===== config.mk =====
export PLATFORM = asap7
export DESIGN_NAME = poker_settle
export DESIGN_NICKNAME = d
export VERILOG_FILES = /design/src/rtl/poker_settle.sv
export SDC_FILE = /design/constraint.sdc
export NUM_CORES = 1
export LEC_CHECK = 0
export CORE_MARGIN = 2
export CORE_UTILIZATION = 50
export CORNER = BC
export DETAILED_ROUTE_END_ITERATION = 6
export DONT_BUFFER_PORTS = 1
export PLACE_DENSITY = 0.76
export SYNTH_ARGS = -nofsm -noshare
export SYNTH_HDL_FRONTEND = slang
export SYNTH_SLANG_ARGS = --single-unit

===== constraint.sdc =====
# times in ps, capacitances in fF
create_clock -name CLK -period 760 [get_ports CLK]
set_input_delay 0 -clock CLK [delete_from_list [all_inputs] [get_ports CLK]]
set_output_delay 0 -clock CLK [all_outputs]
set_load 1 [all_outputs]

===== src/rtl/poker_settle.sv =====
// Round settlement for two-player Indian poker: picks the winner from the latched
// end-of-round result and moves chips from the loser to the winner, one chip per clock.
module poker_settle #(
    parameter int W          = 8,
    parameter int INIT_CHIPS = 20,
    parameter int FOLD_PEN   = 10
) (
    input  logic         CLK,
    input  logic         CLR,
    input  logic         settle,
    input  logic [3:0]   card_a,
    input  logic [3:0]   card_b,
    input  logic [W-1:0] bet_a,
    input  logic [W-1:0] bet_b,
    input  logic         fold_a,
    input  logic         fold_b,
    output logic [W-1:0] chips_a,
    output logic [W-1:0] chips_b,
    output logic [1:0]   winner,
    output logic         busy,
    output logic         done,
    output logic         err,
    output logic         game_over,
    output logic [2:0]   dbg_state
);

    localparam logic [2:0] S_IDLE = 3'd0;
    localparam logic [2:0] S_EVAL = 3'd1;
    localparam logic [2:0] S_PAY  = 3'd2;
    localparam logic [2:0] S_DONE = 3'd3;
    localparam logic [2:0] S_OVER = 3'd4;

    localparam logic [W-1:0] INIT_VAL = W'(INIT_CHIPS);
    localparam logic [W:0]   PEN_VAL  = (W+1)'(FOLD_PEN);

    logic [2:0]   state;
    logic [W:0]   remaining;
    logic         a_pays;
    logic [3:0]   l_card_a;
    logic [3:0]   l_card_b;
    logic [W-1:0] l_bet_a;
    logic [W-1:0] l_bet_b;
    logic         l_fold_a;
    logic         l_fold_b;

    logic         bad_card;
    logic [1:0]   eval_winner;
    logic [W:0]   eval_amount;
    logic [W:0]   loser_bal;
    logic [W:0]   eval_remaining;

    assign bad_card = (l_card_a == 4'd0) || (l_card_a > 4'd10) ||
                      (l_card_b == 4'd0) || (l_card_b > 4'd10);

    // Outcome of the latched round; amount is W+1 bits so bet plus penalty cannot wrap.
    always_comb begin
        eval_winner = 2'b00;
        eval_amount = '0;
        if (bad_card) begin
            eval_winner = 2'b00;
        end else if (l_fold_a && l_fold_b) begin
            eval_winner = 2'b11;
        end else if (l_fold_a) begin
            eval_winner = 2'b10;
            eval_amount = {1'b0, l_bet_a} + ((l_card_a == 4'd10) ? PEN_VAL : '0);
        end else if (l_fold_b) begin
            eval_winner = 2'b01;
            eval_amount = {1'b0, l_bet_b} + ((l_card_b == 4'd10) ? PEN_VAL : '0);
        end else if (l_card_a > l_card_b) begin
            eval_winner = 2'b01;
            eval_amount = {1'b0, l_bet_b};
        end else if (l_card_b > l_card_a) begin
            eval_winner = 2'b10;
            eval_amount = {1'b0, l_bet_a};
        end else begin
            eval_winner = 2'b11;
        end
    end

    assign loser_bal      = (eval_winner == 2'b10) ? {1'b0, chips_a} : {1'b0, chips_b};
    assign eval_remaining = (eval_amount < loser_bal) ? eval_amount : loser_bal;

    always_ff @(posedge CLK) begin
        if (!CLR) begin
            state     <= S_IDLE;
            chips_a   <= INIT_VAL;
            chips_b   <= INIT_VAL;
            winner    <= 2'b00;
            remaining <= '0;
            a_pays    <= 1'b0;
            l_card_a  <= '0;
            l_card_b  <= '0;
            l_bet_a   <= '0;
            l_bet_b   <= '0;
            l_fold_a  <= 1'b0;
            l_fold_b  <= 1'b0;
        end else begin
            case (state)
                S_IDLE: begin
                    if (settle) begin
                        l_card_a <= card_a;
                        l_card_b <= card_b;
                        l_bet_a  <= bet_a;
                        l_bet_b  <= bet_b;
                        l_fold_a <= fold_a;
                        l_fold_b <= fold_b;
                        state    <= S_EVAL;
                    end
                end
                S_EVAL: begin
                    winner    <= eval_winner;
                    a_pays    <= (eval_winner == 2'b10);
                    if (bad_card) begin
                        remaining <= '0;
                        state     <= S_DONE;
                    end else begin
                        remaining <= eval_remaining;
                        state     <= (eval_remaining != '0) ? S_PAY : S_DONE;
                    end
                end
                S_PAY: begin
                    if (a_pays) begin
                        chips_a <= chips_a - 1'b1;
                        chips_b <= chips_b + 1'b1;
                    end else begin
                        chips_a <= chips_a + 1'b1;
                        chips_b <= chips_b - 1'b1;
                    end
                    remaining <= remaining - 1'b1;
                    if (remaining == (W+1)'(1)) begin
                        state <= S_DONE;
                    end
                end
                S_DONE: begin
                    state <= ((chips_a == '0) || (chips_b == '0)) ? S_OVER : S_IDLE;
                end
                S_OVER: begin
                    state <= S_OVER;
                end
                default: begin
                    state <= S_IDLE;
                end
            endcase
        end
    end

    assign busy      = (state == S_EVAL) || (state == S_PAY) || (state == S_DONE);
    assign done      = (state == S_DONE);
    assign err       = (state == S_EVAL) && bad_card;
    assign game_over = (state == S_OVER);
    assign dbg_state = state;

endmodule


**Word-level counts from Yosys, hierarchy flattened**

Cells that the tools add are included.

- Add/subtract/negate cells: 7
- Magnitude comparators: 5
- Equality and inequality tests: 10
- Muxes and demuxes: 26
- Reductions and logical operators: 17

Operators by type and width:

| cell | count |
|---|---|
| $mux 9 | 6 |
| $mux 8 | 5 |
| $add 8x4->9 | 2 |
| $pmux 9 s2 | 1 |
| $add 8x1->8 const B | 2 |
| $logic_not 8->1 | 2 |
| $sub 8x1->8 const B | 2 |
| $pmux 3 s5 | 1 |
| $mux 2 | 5 |
| $eq 9x1->1 const B | 1 |
| $lt 9x8->1 | 1 |
| $mux 3 | 3 |
| $reduce_bool 9->1 | 1 |
| $sub 9x1->9 const B | 1 |
| $eq 4x4->1 const B | 2 |
| $gt 4x4->1 | 2 |
| $gt 4x4->1 const B | 2 |
| $logic_not 4->1 | 2 |
| $mux 4 | 2 |
| $eq 3x2->1 const B | 2 |
| $logic_or 1x1->1 | 6 |
| $ne 2x2->1 const B | 2 |
| $reduce_and 2->1 | 2 |
| $eq 3x1->1 const B | 1 |
| 6 further kinds | 9 |

- Register bits: 57
- Input port bits: 29
- Output and inout bits: 25

**Longest topological paths before layout**

Gate-level depths: netlist (run 1).

- Depth in word-level cells: 15
- Gate-level depth with buffers: 16
- Mapped depth without buffers: 12

**Worst setup path after synthesis (run 1)**

No wires, ideal clock.

- Path kind: register to register
- From: reg l_card_a[3]
- To: reg remaining[1]
- Setup time: 15.2 ps
- Arrival time: 333.2 ps
- Required time: 744.8 ps
- Path slack: 411.6 ps
- Stages on the path, launching flop included: 16
- Path buffers: 3
- Period minus slack after synthesis: 348.4 ps
- Cells stage by stage: DFFHQNx1 > INVx1 > OA33x2 > OA211x2 > BUFx6f > AND2x4 > OAI21x1 > BUFx6f > NOR2x1 > AO21x2 > OA22x2 > AO222x2 > BUFx6f > OR3x1 > OA211x2 > OAI21x1

- Cells in the longest elaborated chain, start to end: 13
- Elaborated cells between the ends (all ways): 28
- Classes of those cells: add/sub (1); order compare (4); eq/ne (2); mux (17); reduce/logical (4)

Ends and longest elaborated chain:

| what | line | text |
|---|---|---|
| start, declared | 39 | `logic [3:0] l_card_a;` |
| start signal, assigned | 101 | `l_card_a <= card_a;` |
| $gt 4x4->1 | 72 | `end else if (l_card_b > l_card_a) begin` |
| $mux 1 | 72 |  |
| $mux 2 | 69 | `end else if (l_card_a > l_card_b) begin` |
| $mux 2 | 66 | `end else if (l_fold_b) begin` |
| $mux 2 | 63 | `end else if (l_fold_a) begin` |
| $mux 2 | 61 | `end else if (l_fold_a && l_fold_b) begin` |
| $mux 2 | 59 | `if (bad_card) begin` |
| $eq 2x2->1 | 80 | `assign loser_bal = (eval_winner == 2'b10) ? {1'b0, chips_a} : {1'b0, chips_b};` |
| $mux 8 | 80 |  |
| $lt 9x8->1 | 81 | `assign eval_remaining = (eval_amount < loser_bal) ? eval_amount : loser_bal;` |
| $mux 9 | 81 |  |
| $mux 9 * | 113 | `if (bad_card) begin` |
| $pmux 9 s2 * | 98 | `case (state)` |
| end signal, assigned | 117 | `remaining <= eval_remaining;` |
| end signal, assigned | 129 | `remaining <= remaining - 1'b1;` |
| end, declared | 37 | `logic [W:0] remaining;` |

Every way passes the cells marked *; elsewhere a longest branch is shown, timed or not.
A chain may end at the register's enable or synchronous reset.

**Worst setup path after layout (run 1)**

- From: reg l_card_b[0]
- To: reg remaining[7]

- Cells in the longest elaborated chain, start to end: 13
- Elaborated cells between the ends (all ways): 27
- Classes of those cells: add/sub (1); order compare (4); eq/ne (2); mux (17); reduce/logical (3)

Ends and longest elaborated chain:

| what | line | text |
|---|---|---|
| start, declared | 40 | `logic [3:0] l_card_b;` |
| start signal, assigned | 102 | `l_card_b <= card_b;` |
| $gt 4x4->1 | 72 |  |
| $mux 1 | 72 |  |
| $mux 2 | 69 |  |
| $mux 2 | 66 |  |
| $mux 2 | 63 |  |
| $mux 2 | 61 |  |
| $mux 2 | 59 |  |
| $eq 2x2->1 | 80 |  |
| $mux 8 | 80 |  |
| $lt 9x8->1 | 81 |  |
| $mux 9 | 81 |  |
| $mux 9 * | 113 |  |
| $pmux 9 s2 * | 98 |  |

Marks and branches as above.

==> flow_summary.yaml, run 1 <==
worst_setup_path:
  timing.setup.critical_path_class: "reg2reg"
  ff2ff_path_depth: 12
  critPathArrivalTime_ps: 415
  critical_path.endpoint: "remaining[7]"
  r2r-end: "remaining[7]"
  r2r-start: "l_card_b[0]"
  crit_path_end_kind: "register"
  critical_path_peak_fanout: 15
  rrSetupSlack_ps: 379
  crit_path_start_kind: "register"
  critPathLaunch: "l_card_b[0]"
  timing.critical_path.required_ps: 794
worst_hold_path:
  worst_hold_path_type: "in2reg"
  whs_path_depth: 4
clock_network:
  cts_made_buffers: 9
  cts_num_sinks: 57
  cts.repair.resized: 0
  path_clk_slew_ps: 15
  cts-hold-fix-buffers: 107
  postCtsSetupRepairBufs: 0
  maximum_clock_path_buffer_count: 2
  tritoncts: "built"
  clk_latency_ps: 46
  cts-htree-levels: 3
  clock-root-buffer: "BUFx4_ASAP7_75t_R"
timing:
  rsz0062_at_grt: "false"
  final-hold-violation-count: 0
  final-max-slew-violation-count: 0
  clock-skew-final_ps: 2.838
  period_minus_slack_ps: 380.6
  tightestPinTransition_ps: 171.3
  post-route-period-util_pct: 50.08
  finalSetupTns_ps: 0
  clock.fmax_mhz: 2628
  maxSlewHeadroom_pct: 46.48
  finalSetupViolations: 0
logic_synthesis:
  yosysWarningCount: 1
  syn-cell-area_um2: 60.89
  synth_top_cell_area_share_pct: 27.30
  asyncSetResetFlopFracSynth_pct: 0
  synthesis.nets: 546
  synth_compound_area_share_pct: 30.87
  synth_cell_types: 39
  flip_flop_and_latch_count_after_synthesis: 57
  ys_top_cells_by_area: "DFFHQNx1_ASAP7_75t_R 27%, OA211x2_ASAP7_75t_R 9.2%, AO21x1_ASAP7_75t_R 8.8%, XNOR2x2_ASAP7_75t_R 6.8%, INVx1_ASAP7_75t_R 5.0%"
  seq_area_frac_synth_pct: 27.30
  synth-adder-area-share_pct: 1.317
  yosys.area_share.simple_pct: 22.10
  netlist_instances: 515
  synthesized_area_fraction_occupied_by_xor_and_xnor_cells_pct: 8.429
  synth_comb_area_leader: "compound AO/OA/AOI/OAI gates"
  postSynth.topFlopCell: "DFFHQNx1_ASAP7_75t_R"
  syn_area_per_cell_um2: 0.1182
  synth_area_leader_cell: "DFFHQNx1_ASAP7_75t_R"
place:
  globalplace.congestion: 0.5836
  placedInstanceArea_um2: 60.16
  hpwl_um: 956.1
  port_buffers: 0
floorplanning:
  placeable_core_area_um2: 118.4
  floorplan.io_pins: 54
  num_rows: 40
  dieHeight_um: 15.04
  die_area_um2: 226.1
  die_w_um: 15.04
  start_util_pct: 51.43
global_routing:
  number_of_global_route_vias_before_repair: 4647
  maximum_number_of_pins_on_one_net_before_global_route_repair: 51
  grt_first_pass_wirelength_um: 2269
  global_route.overflow_total: 0
  groute.usage.overall_pct: 7.525
routing:
  detailedRoute.firstPassIterationCount: 5
  drt-vias-per-instance: 7.589
  drt_drc_violations_left: 0
  drc_violation_total_after_the_first_tritonroute_iteration: 177
  drt_wl_total_um: 1425
  average_detailed_routed_wire_length_per_instance_um: 2.086
  vias: 5183
  antenna_left: 0
finish:
  layout_commonest_cell: "BUFx2_ASAP7_75t_R"
  antenna_cells: 0
  layout_stage_area_growth_over_the_synthesis_result_pct: 14.56
  layout_common_cells: "110 x BUFx2_ASAP7_75t_R, 69 x INVx1_ASAP7_75t_R, 61 x AO21x1_ASAP7_75t_R"
  net_count_reported_at_finish: 629
  final_layout_size_suffix_gt1_share_pct: 44.11
  final_cell_area_um2: 69.75
power_and_ir_drop:
  irDropWorstVdd_uv: 5061
  power.static_leakage_nw: 44.52
  power.density_cell_area_mw_per_mm2: 12880
job:
  maxCapViolCount: 0
status:
  result_of_the_run: "complete, no violations"
## cell type report
| type | instances | area [um2] |
|---|---|---|
| clock inverters | 1 | 0.07290 |
| clock buffers | 15 | 1.648 |
| multi-input cells | 353 | 38.19 |
| well taps | 80 | 2.333 |
| fillers | 553 | 48.64 |
| inverters | 69 | 3.018 |
| repair buffers | 108 | 7.873 |
| flip-flops and latches | 57 | 16.62 |
## logic make-up (layout without fill, tap and decap cells)
family,Yosys count,after routing
simple gates,144,144
compound gates,172,172
fa+ha+maj,5,5
buf+inv,105,193
flops,57,57
xor+xnor,32,32
## state kept, by name, summed over array words and instances, names as in the netlist
signal / cells
a_pays: 1
l_bet_b: 8
l_card_a: 4
remaining: 9
l_fold_b: 1
chips_b: 8
l_card_b: 4
chips_a: 8
winner: 2
dbg_state: 3
l_fold_a: 1
l_bet_a: 8
## cell usage after synthesis (all sizes together) (2+ instances only)
library cell and instances:
AO32 3, OAI21 13, DFFHQN 57, NAND2 23, AO21 63, AND3 18, AO22 3, AND2 23
OR4 10, OR5 5, BUF 36, FA 2, XOR2 6, AO221 6, OA21 19, OR2 6
MAJ 3, OR3 23, OA22 2, NOR2 15, XNOR2 26, OA211 48, INV 69, AOI21 7
AND5 6, AND4 15
## worst min-delay path by stage
| stage | from | to | slack (ps) |
|---|---|---|---|
| detailed placement | CLR | chips_b[4] | 5 |
| floorplan | bet_a[0] | l_bet_a[0] | 11 |
| CTS | CLR | chips_b[4] | 1 |
| global placement | CLR | chips_b[4] | 5 |
| finish | settle | dbg_state[2] | 8 |
| global route | bet_b[1] | l_bet_b[1] | 7 |
## routing by layer
layer / vias to the layer above / GRT usage, % / routed length (um)
M1: 1990 / - / -
M2: 2741 / 15.66 / 493
M3: 385 / 15.58 / 724
M4: 65 / 2.292 / 135
M5: 2 / 2.978 / 70
M6: 0 / 0 / 1
M7: - / 0 / 0
## power by group
group | switching, mW | internal (mW)
registers | 0.0617 | 0.178
clock network | 0.0431 | 0.0503
logic | 0.274 | 0.291
## metrics by stage
stage / hold slack (ps) / total power, mW / utilization [%] / worst slack (ps) / std cells
global route: 7.015 / 0.9286 / 58.92 / 367.3 / 683
finish: 8.131 / 0.8981 / 58.92 / 379.4 / 683
floorplan: 11.08 / 0.7530 / - / 411.6 / 515
global placement: 5.302 / 0.7659 / 50.81 / 395.7 / 559
CTS: 1.364 / 0.8921 / 58.85 / 384.9 / 682
detailed placement: 5.497 / 0.7717 / 50.81 / 387.4 / 559
## worst max-delay path: stages, from the launching register on
cell and delay [ps]:
DFFHQNx1_ASAP7_75t_R 50, NAND2x1_ASAP7_75t_R 26, OA33x2_ASAP7_75t_R 26, OA211x2_ASAP7_75t_R 33, AND2x4_ASAP7_75t_R 22, OAI21x1_ASAP7_75t_R 34, AO21x2_ASAP7_75t_R 35, OA222x2_ASAP7_75t_R 24
AO22x1_ASAP7_75t_R 19, OA211x2_ASAP7_75t_R 34, OR3x1_ASAP7_75t_R 24, OA211x2_ASAP7_75t_R 26, AOI221x1_ASAP7_75t_R 11
Power figures use the tool's default switching activity.
==> run 2: changes to the inputs <==
--- a/config.mk
+++ b/config.mk
@@ -5,6 +5,7 @@
 export SDC_FILE = /design/constraint.sdc
 export NUM_CORES = 1
 export LEC_CHECK = 0
+export ABC_AREA = 1
 export CORE_MARGIN = 2
 export CORE_UTILIZATION = 50
 export CORNER = BC
==> constraint.sdc (replaced) <==
# times in ps, capacitances in fF
create_clock -name CLK -period 374 [get_ports CLK]
set_input_delay 0 -clock CLK [delete_from_list [all_inputs] [get_ports CLK]]
set_output_delay 0 -clock CLK [all_outputs]
set_load 1 [all_outputs]
==> run 2 against run 1 <==
Net effect:
- via count is 21% higher
- non-clock buffer count rose by 39
- maximum frequency grew 5.7%
- register-to-register slack got worse by 370 ps
- clock skew shrank 0.16 ps
- largest cell class unchanged
==> flow_summary.yaml, run 2 <==
power_and_ir_drop:
  clockPowerShare_pct: 8.9
  internal_power_mw: 1.073
  irDropWorstVdd_uv: 5162
  post-layout-total-power_mw: 2.037
  comb_power_share_pct: 69.7
  power.static_leakage_nw: 59.50
  power.density_cell_area_mw_per_mm2: 22630
  switching_share_pct: 47.34
  net-switching-power_uw: 964.4
  share_seq_of_total_power_pct: 21.4
finish:
  net_count_reported_at_finish: 842
  antenna_cells: 0
  fin_cells: 906
  final_layout_size_suffix_gt1_share_pct: 36.15
  largest_register_ff_count: 9
  regMostFlops: "remaining"
  final_cell_area_um2: 90.00
  layout_commonest_cell: "NAND2x1_ASAP7_75t_R"
  layout_stage_area_growth_over_the_synthesis_result_pct: 15.75
  layout_common_cells: "136 x NAND2x1_ASAP7_75t_R, 109 x BUFx2_ASAP7_75t_R, 89 x INVx1_ASAP7_75t_R"
  final_util_pct: 59.90
worst_setup_path:
  timing.setup.critical_path_class: "reg2reg"
  critPathArrivalTime_ps: 399
  crit_path_start_kind: "register"
  critical_path_peak_fanout: 11
  critical_path_buf_inv_count: 4
  worst_path_max_delay_cell: "DFFHQNx2_ASAP7_75t_R"
  path_common_cell: "NAND2x1_ASAP7_75t_R"
  timing.critical_path.cells: "INVx2, NAND2x1, AOI21x1, OAI21x1, NAND2x1, AOI21x1, NAND2x2, BUFx3, NAND2x1, NAND2x1, OAI22x1, INVx1, NAND2x1, AOI21x1, BUFx6f, NAND2x1, NAND2x1, NAND2x1, NOR2x1, NAND2x1, AOI21x1"
  rrSetupSlack_ps: 14
  timing.critical_path.required_ps: 413
  critPathMaxStageDelay_ps: 57
  crit_path_end_kind: "register"
  cpLargestDelayFamily: "simple AND/OR/NAND/NOR gates"
logic_synthesis:
  asyncSetResetFlopFracSynth_pct: 0
  synth_top_cell_area_share_pct: 21.38
  seq_area_frac_synth_pct: 21.38
  synth_cell_types: 34
  syn_area_per_cell_um2: 0.1125
  synth_area_leader_cell: "DFFHQNx1_ASAP7_75t_R"
  synth_top_cells_by_count: "136 x NAND2x1_ASAP7_75t_R, 89 x INVx1_ASAP7_75t_R, 62 x NOR2x1_ASAP7_75t_R"
  flip_flop_and_latch_count_after_synthesis: 57
  synthesis.nets: 722
  yosysWarningCount: 1
  cell_with_the_most_instances_after_synthesis: "NAND2x1_ASAP7_75t_R"
  ys_top_cells_by_area: "DFFHQNx1_ASAP7_75t_R 21%, NAND2x1_ASAP7_75t_R 15%, OAI21x1_ASAP7_75t_R 7.1%, NOR2x1_ASAP7_75t_R 7.0%, AOI21x1_ASAP7_75t_R 6.5%"
  syn-cell-area_um2: 77.76
  postSynth.topFlopCell: "DFFHQNx1_ASAP7_75t_R"
  netlist_instances: 691
routing:
  m4WireLength_um: 183
  drt_wl_total_um: 1772
  detailedRoute.firstPassIterationCount: 4
  antenna_left: 0
  vias: 6261
  average_detailed_routed_wire_length_per_instance_um: 1.956
  drc_violation_total_after_the_first_tritonroute_iteration: 124
  drt_drc_violations_left: 0
  m3_wirelength_um: 947
  wl_m2_um: 591
  drt-vias-per-instance: 6.911
clock_network:
  clk_latency_ps: 47
  cts_made_buffers: 9
  cts-htree-levels: 3
  maximum_clock_path_buffer_count: 2
  cts_num_sinks: 57
  path_clk_slew_ps: 15
  tritoncts: "built"
  clock-root-buffer: "BUFx4_ASAP7_75t_R"
floorplanning:
  placeable_core_area_um2: 150.2
  die_w_um: 16.47
  start_util_pct: 51.75
  floorplan.io_pins: 54
  dieHeight_um: 16.47
  die_area_um2: 271.3
  num_rows: 45
job:
  maxCapViolCount: 0
worst_hold_path:
  worst_hold_path_type: "in2reg"
timing:
  post-route-period-util_pct: 96.25
  tightestPinTransition_ps: 139.6
  final-hold-violation-count: 0
  clock-skew-final_ps: 2.680
  final-max-slew-violation-count: 0
  finalSetupViolations: 0
  period_minus_slack_ps: 360.0
  maxSlewHeadroom_pct: 56.39
  rsz0062_at_grt: "false"
  clock.fmax_mhz: 2778
  hold-worst-slack_ps: 8.288
global_routing:
  global_route.overflow_total: 0
  grt_first_pass_wirelength_um: 2786
  groute.usage.overall_pct: 8.048
  maximum_number_of_pins_on_one_net_before_global_route_repair: 53
  number_of_global_route_vias_before_repair: 5729
place:
  globalplace.congestion: 0.6281
  placedInstanceArea_um2: 78.54
  port_buffers: 0
  placed_cells: 764
  hpwl_um: 1319
status:
  result_of_the_run: "complete, no violations"
[run 2: path summary, 6_finish.rpt]
kind | from | endpoint | depth (start not counted)
worst max-delay path | l_card_a[0] | dbg_state[0] | 21
worst min-delay path | bet_b[4] | l_bet_b[4] | 5
worst max register to register | l_card_a[0] | dbg_state[0] | 21
worst min register to register | chips_a[1] | chips_a[1] | 1
[run 2: layer usage]
layer | share of wire, % | track usage (%)
M7 | 0 | 0
M6 | 0 | 0
M5 | 2.8 | 1.985
M4 | 10 | 3.023
M3 | 53 | 17.56
M2 | 33 | 16.13
[run 2: stage by stage]
step / setup WS (ps) / setup TNS [ps]
global placement: 5.284 / 0
global route: 3.554 / 0
finish: 14.01 / 0
detailed placement: -4.235 / -4.235
floorplan: 4.911 / 0
CTS: 0.1689 / 0
[run 2: area by class of cell]
class                      instances  area [um2]
fill                             734       60.24
timing repair buffer             147       11.61
clock inverter                     1     0.07290
sequential                        57       16.72
tap                               90       2.624
clock buffer                      15       1.575
multi-input combinational        501       53.16
inverter                          95       4.243
[run 2: cell families (layout without fill, tap and decap cells)]
family	after synthesis	after routing	share of synthesized area [%]
adders and majority gates	2	2	0.5250
DFF	57	57	21.38
and+or+nand+nor	269	269	33.30
xor gates and xnor gates	35	35	7.257
AOI/OAI and AO/OA	195	195	27.28
buffers and inverters	133	258	10.26
[run 2: power by group through the flow]
stage	combinational, mW	sequential, mW	clock, mW
6_report	1.42	0.435	0.181
2_1_floorplan	1.22	0.407	0
4_1_cts	1.36	0.435	0.183
5_1_grt	1.48	0.441	0.191
3_5_place_dp	1.31	0.442	0
3_3_place_gp	1.29	0.441	0
[run 2: what timing repair did]
| item | 4_1_cts | 5_1_grt |
|---|---|---|
| hold buffers | 108 | 0 |
| setup endpoints to repair | 1 | 9 |
| pin swaps | 0 | 4 |
| gates resized for setup | 1 | 8 |
| setup buffers | 0 | 18 |
| endpoints found under the hold margin | 50 | 0 |
[run 2: worst register-to-register path: cells and delay by family (launching register included)]
kind                   cells  stage delay, ps
AOI/OAI and AO/OA          6              79
DFF                        1              57
and+or+nand+nor           11             150
buffers and inverters      4              65
==> run 3: changes to the inputs <==
--- a/config.mk
+++ b/config.mk
@@ -6,6 +6,7 @@
 export NUM_CORES = 1
 export LEC_CHECK = 0
 export ABC_AREA = 1
+export ABC_CLOCK_PERIOD_IN_PS = 350
 export CORE_MARGIN = 2
 export CORE_UTILIZATION = 50
 export CORNER = BC
==> constraint.sdc (replaced) <==
# times in ps, capacitances in fF
create_clock -name CLK -period 350 [get_ports CLK]
set_input_delay 0 -clock CLK [delete_from_list [all_inputs] [get_ports CLK]]
set_output_delay 0 -clock CLK [all_outputs]
set_load 1 [all_outputs]
==> run 3 against run 2 <==
Net effect:
- the flow now finishes with violations (setup timing)
- flip-flop and latch count did not move
- utilization increased by 2.3 points
- cell area is 3.8% higher
- maximum frequency grew 2.4%
- critical endpoint unchanged
- setup slack worse by 16 ps
- highest routed layer unchanged
- largest power group unchanged
- clock skew up 0.21 ps
- combinational power grew 15%
- via count fell by 0.50%
- clock-buffer cell count unchanged
- critical path type unchanged
==> flow_summary.yaml, run 3 (synthesized netlist as in run 2, its figures left out) <==
status:
  result_of_the_run: "complete, but fails checks"
  violations: "setup timing"
global_routing:
  global_route.overflow_total: 0
  maximum_number_of_pins_on_one_net_before_global_route_repair: 53
  number_of_global_route_vias_before_repair: 5961
  groute.usage.overall_pct: 7.985
  grt_first_pass_wirelength_um: 2811
finish:
  sequential_cell_area_um2: 16.64
  number_of_fill_cells_in_the_layout: 723
  largest_register_ff_count: 9
  layout_common_cells: "126 x NAND2x1_ASAP7_75t_R, 108 x BUFx2_ASAP7_75t_R, 87 x INVx1_ASAP7_75t_R"
  area_of_the_multi_input_gates_um2: 53.74
  final_cell_area_um2: 93.38
  regMostFlops: "remaining"
  layout_commonest_cell: "NAND2x1_ASAP7_75t_R"
  layout_stage_area_growth_over_the_synthesis_result_pct: 20.10
  antenna_cells: 0
  fin_cells: 929
  final_util_pct: 62.15
  final_layout_size_suffix_gt1_share_pct: 38.62
  net_count_reported_at_finish: 866
routing:
  drt-vias-per-instance: 6.706
  drc_violation_total_after_the_first_tritonroute_iteration: 94
  drt_drc_violations_left: 0
  antenna_left: 0
  detailedRoute.firstPassIterationCount: 4
  drt_wl_total_um: 1732
  vias: 6230
  average_detailed_routed_wire_length_per_instance_um: 1.864
worst_setup_path:
  ff2ff_path_depth: 23
  timing.setup.critical_path_class: "reg2reg"
  crit_path_start_kind: "register"
  timing.critical_path.required_ps: 388
  critical_path_peak_fanout: 7
  critPathArrivalTime_ps: 390
  crit_path_end_kind: "register"
floorplanning:
  die_w_um: 16.47
  dieHeight_um: 16.47
  floorplan.io_pins: 54
  placeable_core_area_um2: 150.2
  start_util_pct: 51.75
  die_area_um2: 271.3
  num_rows: 45
place:
  globalplace.congestion: 0.5910
  port_buffers: 0
  placed_cells: 797
  placedInstanceArea_um2: 81.95
  hpwl_um: 1267
  detailedPlace.worstSlack_ps: -8.295
clock_network:
  cts-htree-levels: 3
  maximum_clock_path_buffer_count: 2
  path_clk_slew_ps: 15
  clock-root-buffer: "BUFx4_ASAP7_75t_R"
  cts_num_sinks: 57
  tritoncts: "built"
  clk_latency_ps: 47
  cts_made_buffers: 9
timing:
  post-route-period-util_pct: 100.4
  finalSetupViolations: 1
  finalWorstSetupSlack_ps: -1.490
  tightestPinTransition_ps: 166.3
  final-hold-violation-count: 0
  hold-worst-slack_ps: 2.521
  rsz0062_at_grt: "true"
  finalSetupTns_ps: -1.490
  final-max-slew-violation-count: 0
  period_minus_slack_ps: 351.5
  clock-skew-final_ps: 2.890
  maxSlewHeadroom_pct: 48.04
  clock.fmax_mhz: 2845
job:
  maxCapViolCount: 0
power_and_ir_drop:
  post-layout-total-power_mw: 2.336
  irDropWorstVdd_uv: 5671
  power.static_leakage_nw: 63.38
  power.density_cell_area_mw_per_mm2: 25010
worst_hold_path:
  whs_path_depth: 2
  worst_hold_path_type: "in2reg"
run 3: power by group:
part | switching [mW] | internal [mW] | total, mW
Combinational | 0.881 | 0.764 | 1.64
Sequential | 0.0929 | 0.365 | 0.458
Clock | 0.0942 | 0.139 | 0.233
Total | 1.07 | 1.27 | 2.34
run 3: final timing paths:
kind	from	end	slack (ps)
setup reg to reg	l_card_b[2]	dbg_state[0]	-1
setup / recovery	l_card_b[2]	dbg_state[0]	-1
hold / removal	CLR	chips_a[6]	3
hold reg to reg	chips_a[1]	chips_a[1]	51
run 3: critical path, cell delays in order (launching register included):
cell and delay, ps:
DFFHQNx1_ASAP7_75t_R 48, BUFx6f_ASAP7_75t_R 19, NAND2x1_ASAP7_75t_R 13, INVx1_ASAP7_75t_R 10, NAND2x1_ASAP7_75t_R 12, NOR2x1_ASAP7_75t_R 19
NAND2x1_ASAP7_75t_R 22, NOR2x1_ASAP7_75t_R 12, NAND2x1_ASAP7_75t_R 11, OAI21x1_ASAP7_75t_R 13, INVx1_ASAP7_75t_R 11, AOI21x1_ASAP7_75t_R 10
OAI21x1_ASAP7_75t_R 14, NAND2x2_ASAP7_75t_R 14, NOR2x1_ASAP7_75t_R 11, NAND2x1_ASAP7_75t_R 8, OAI21x1_ASAP7_75t_R 13, BUFx6f_ASAP7_75t_R 21
NAND2x1_ASAP7_75t_R 9, NAND2x1_ASAP7_75t_R 12, NAND2x1_ASAP7_75t_R 9, NOR2x1_ASAP7_75t_R 10, NAND2x1_ASAP7_75t_R 8, AOI21x1_ASAP7_75t_R 9
run 3: what timing repair did:
item                                    CTS  global route
endpoints found under the hold margin    50             0
resized for setup                         1            14
hold buffers                            108             0
pin swaps                                 2            27
setup buffers                             2             7
gates cloned                              0             0
endpoints found under the setup margin    1             8
run 3: layout make-up:
cell class	count	area share [%]
well taps	90	2.810
clock buffers	15	2.108
flip-flops and latches	57	17.81
repair buffers	171	15.14
multi-input cells	501	57.55
inverters	95	4.575
run 3: routing by layer:
metal	track usage (%)	part of all wire (%)	routed length, um	vias to the layer above
M7	0	0	0	-
M6	0	0	0	0
M5	2.561	4.0	70	0
M4	2.715	9.7	168	61
M3	17.47	52	909	353
M2	15.68	34	583	3302
M1	-	-	-	2514
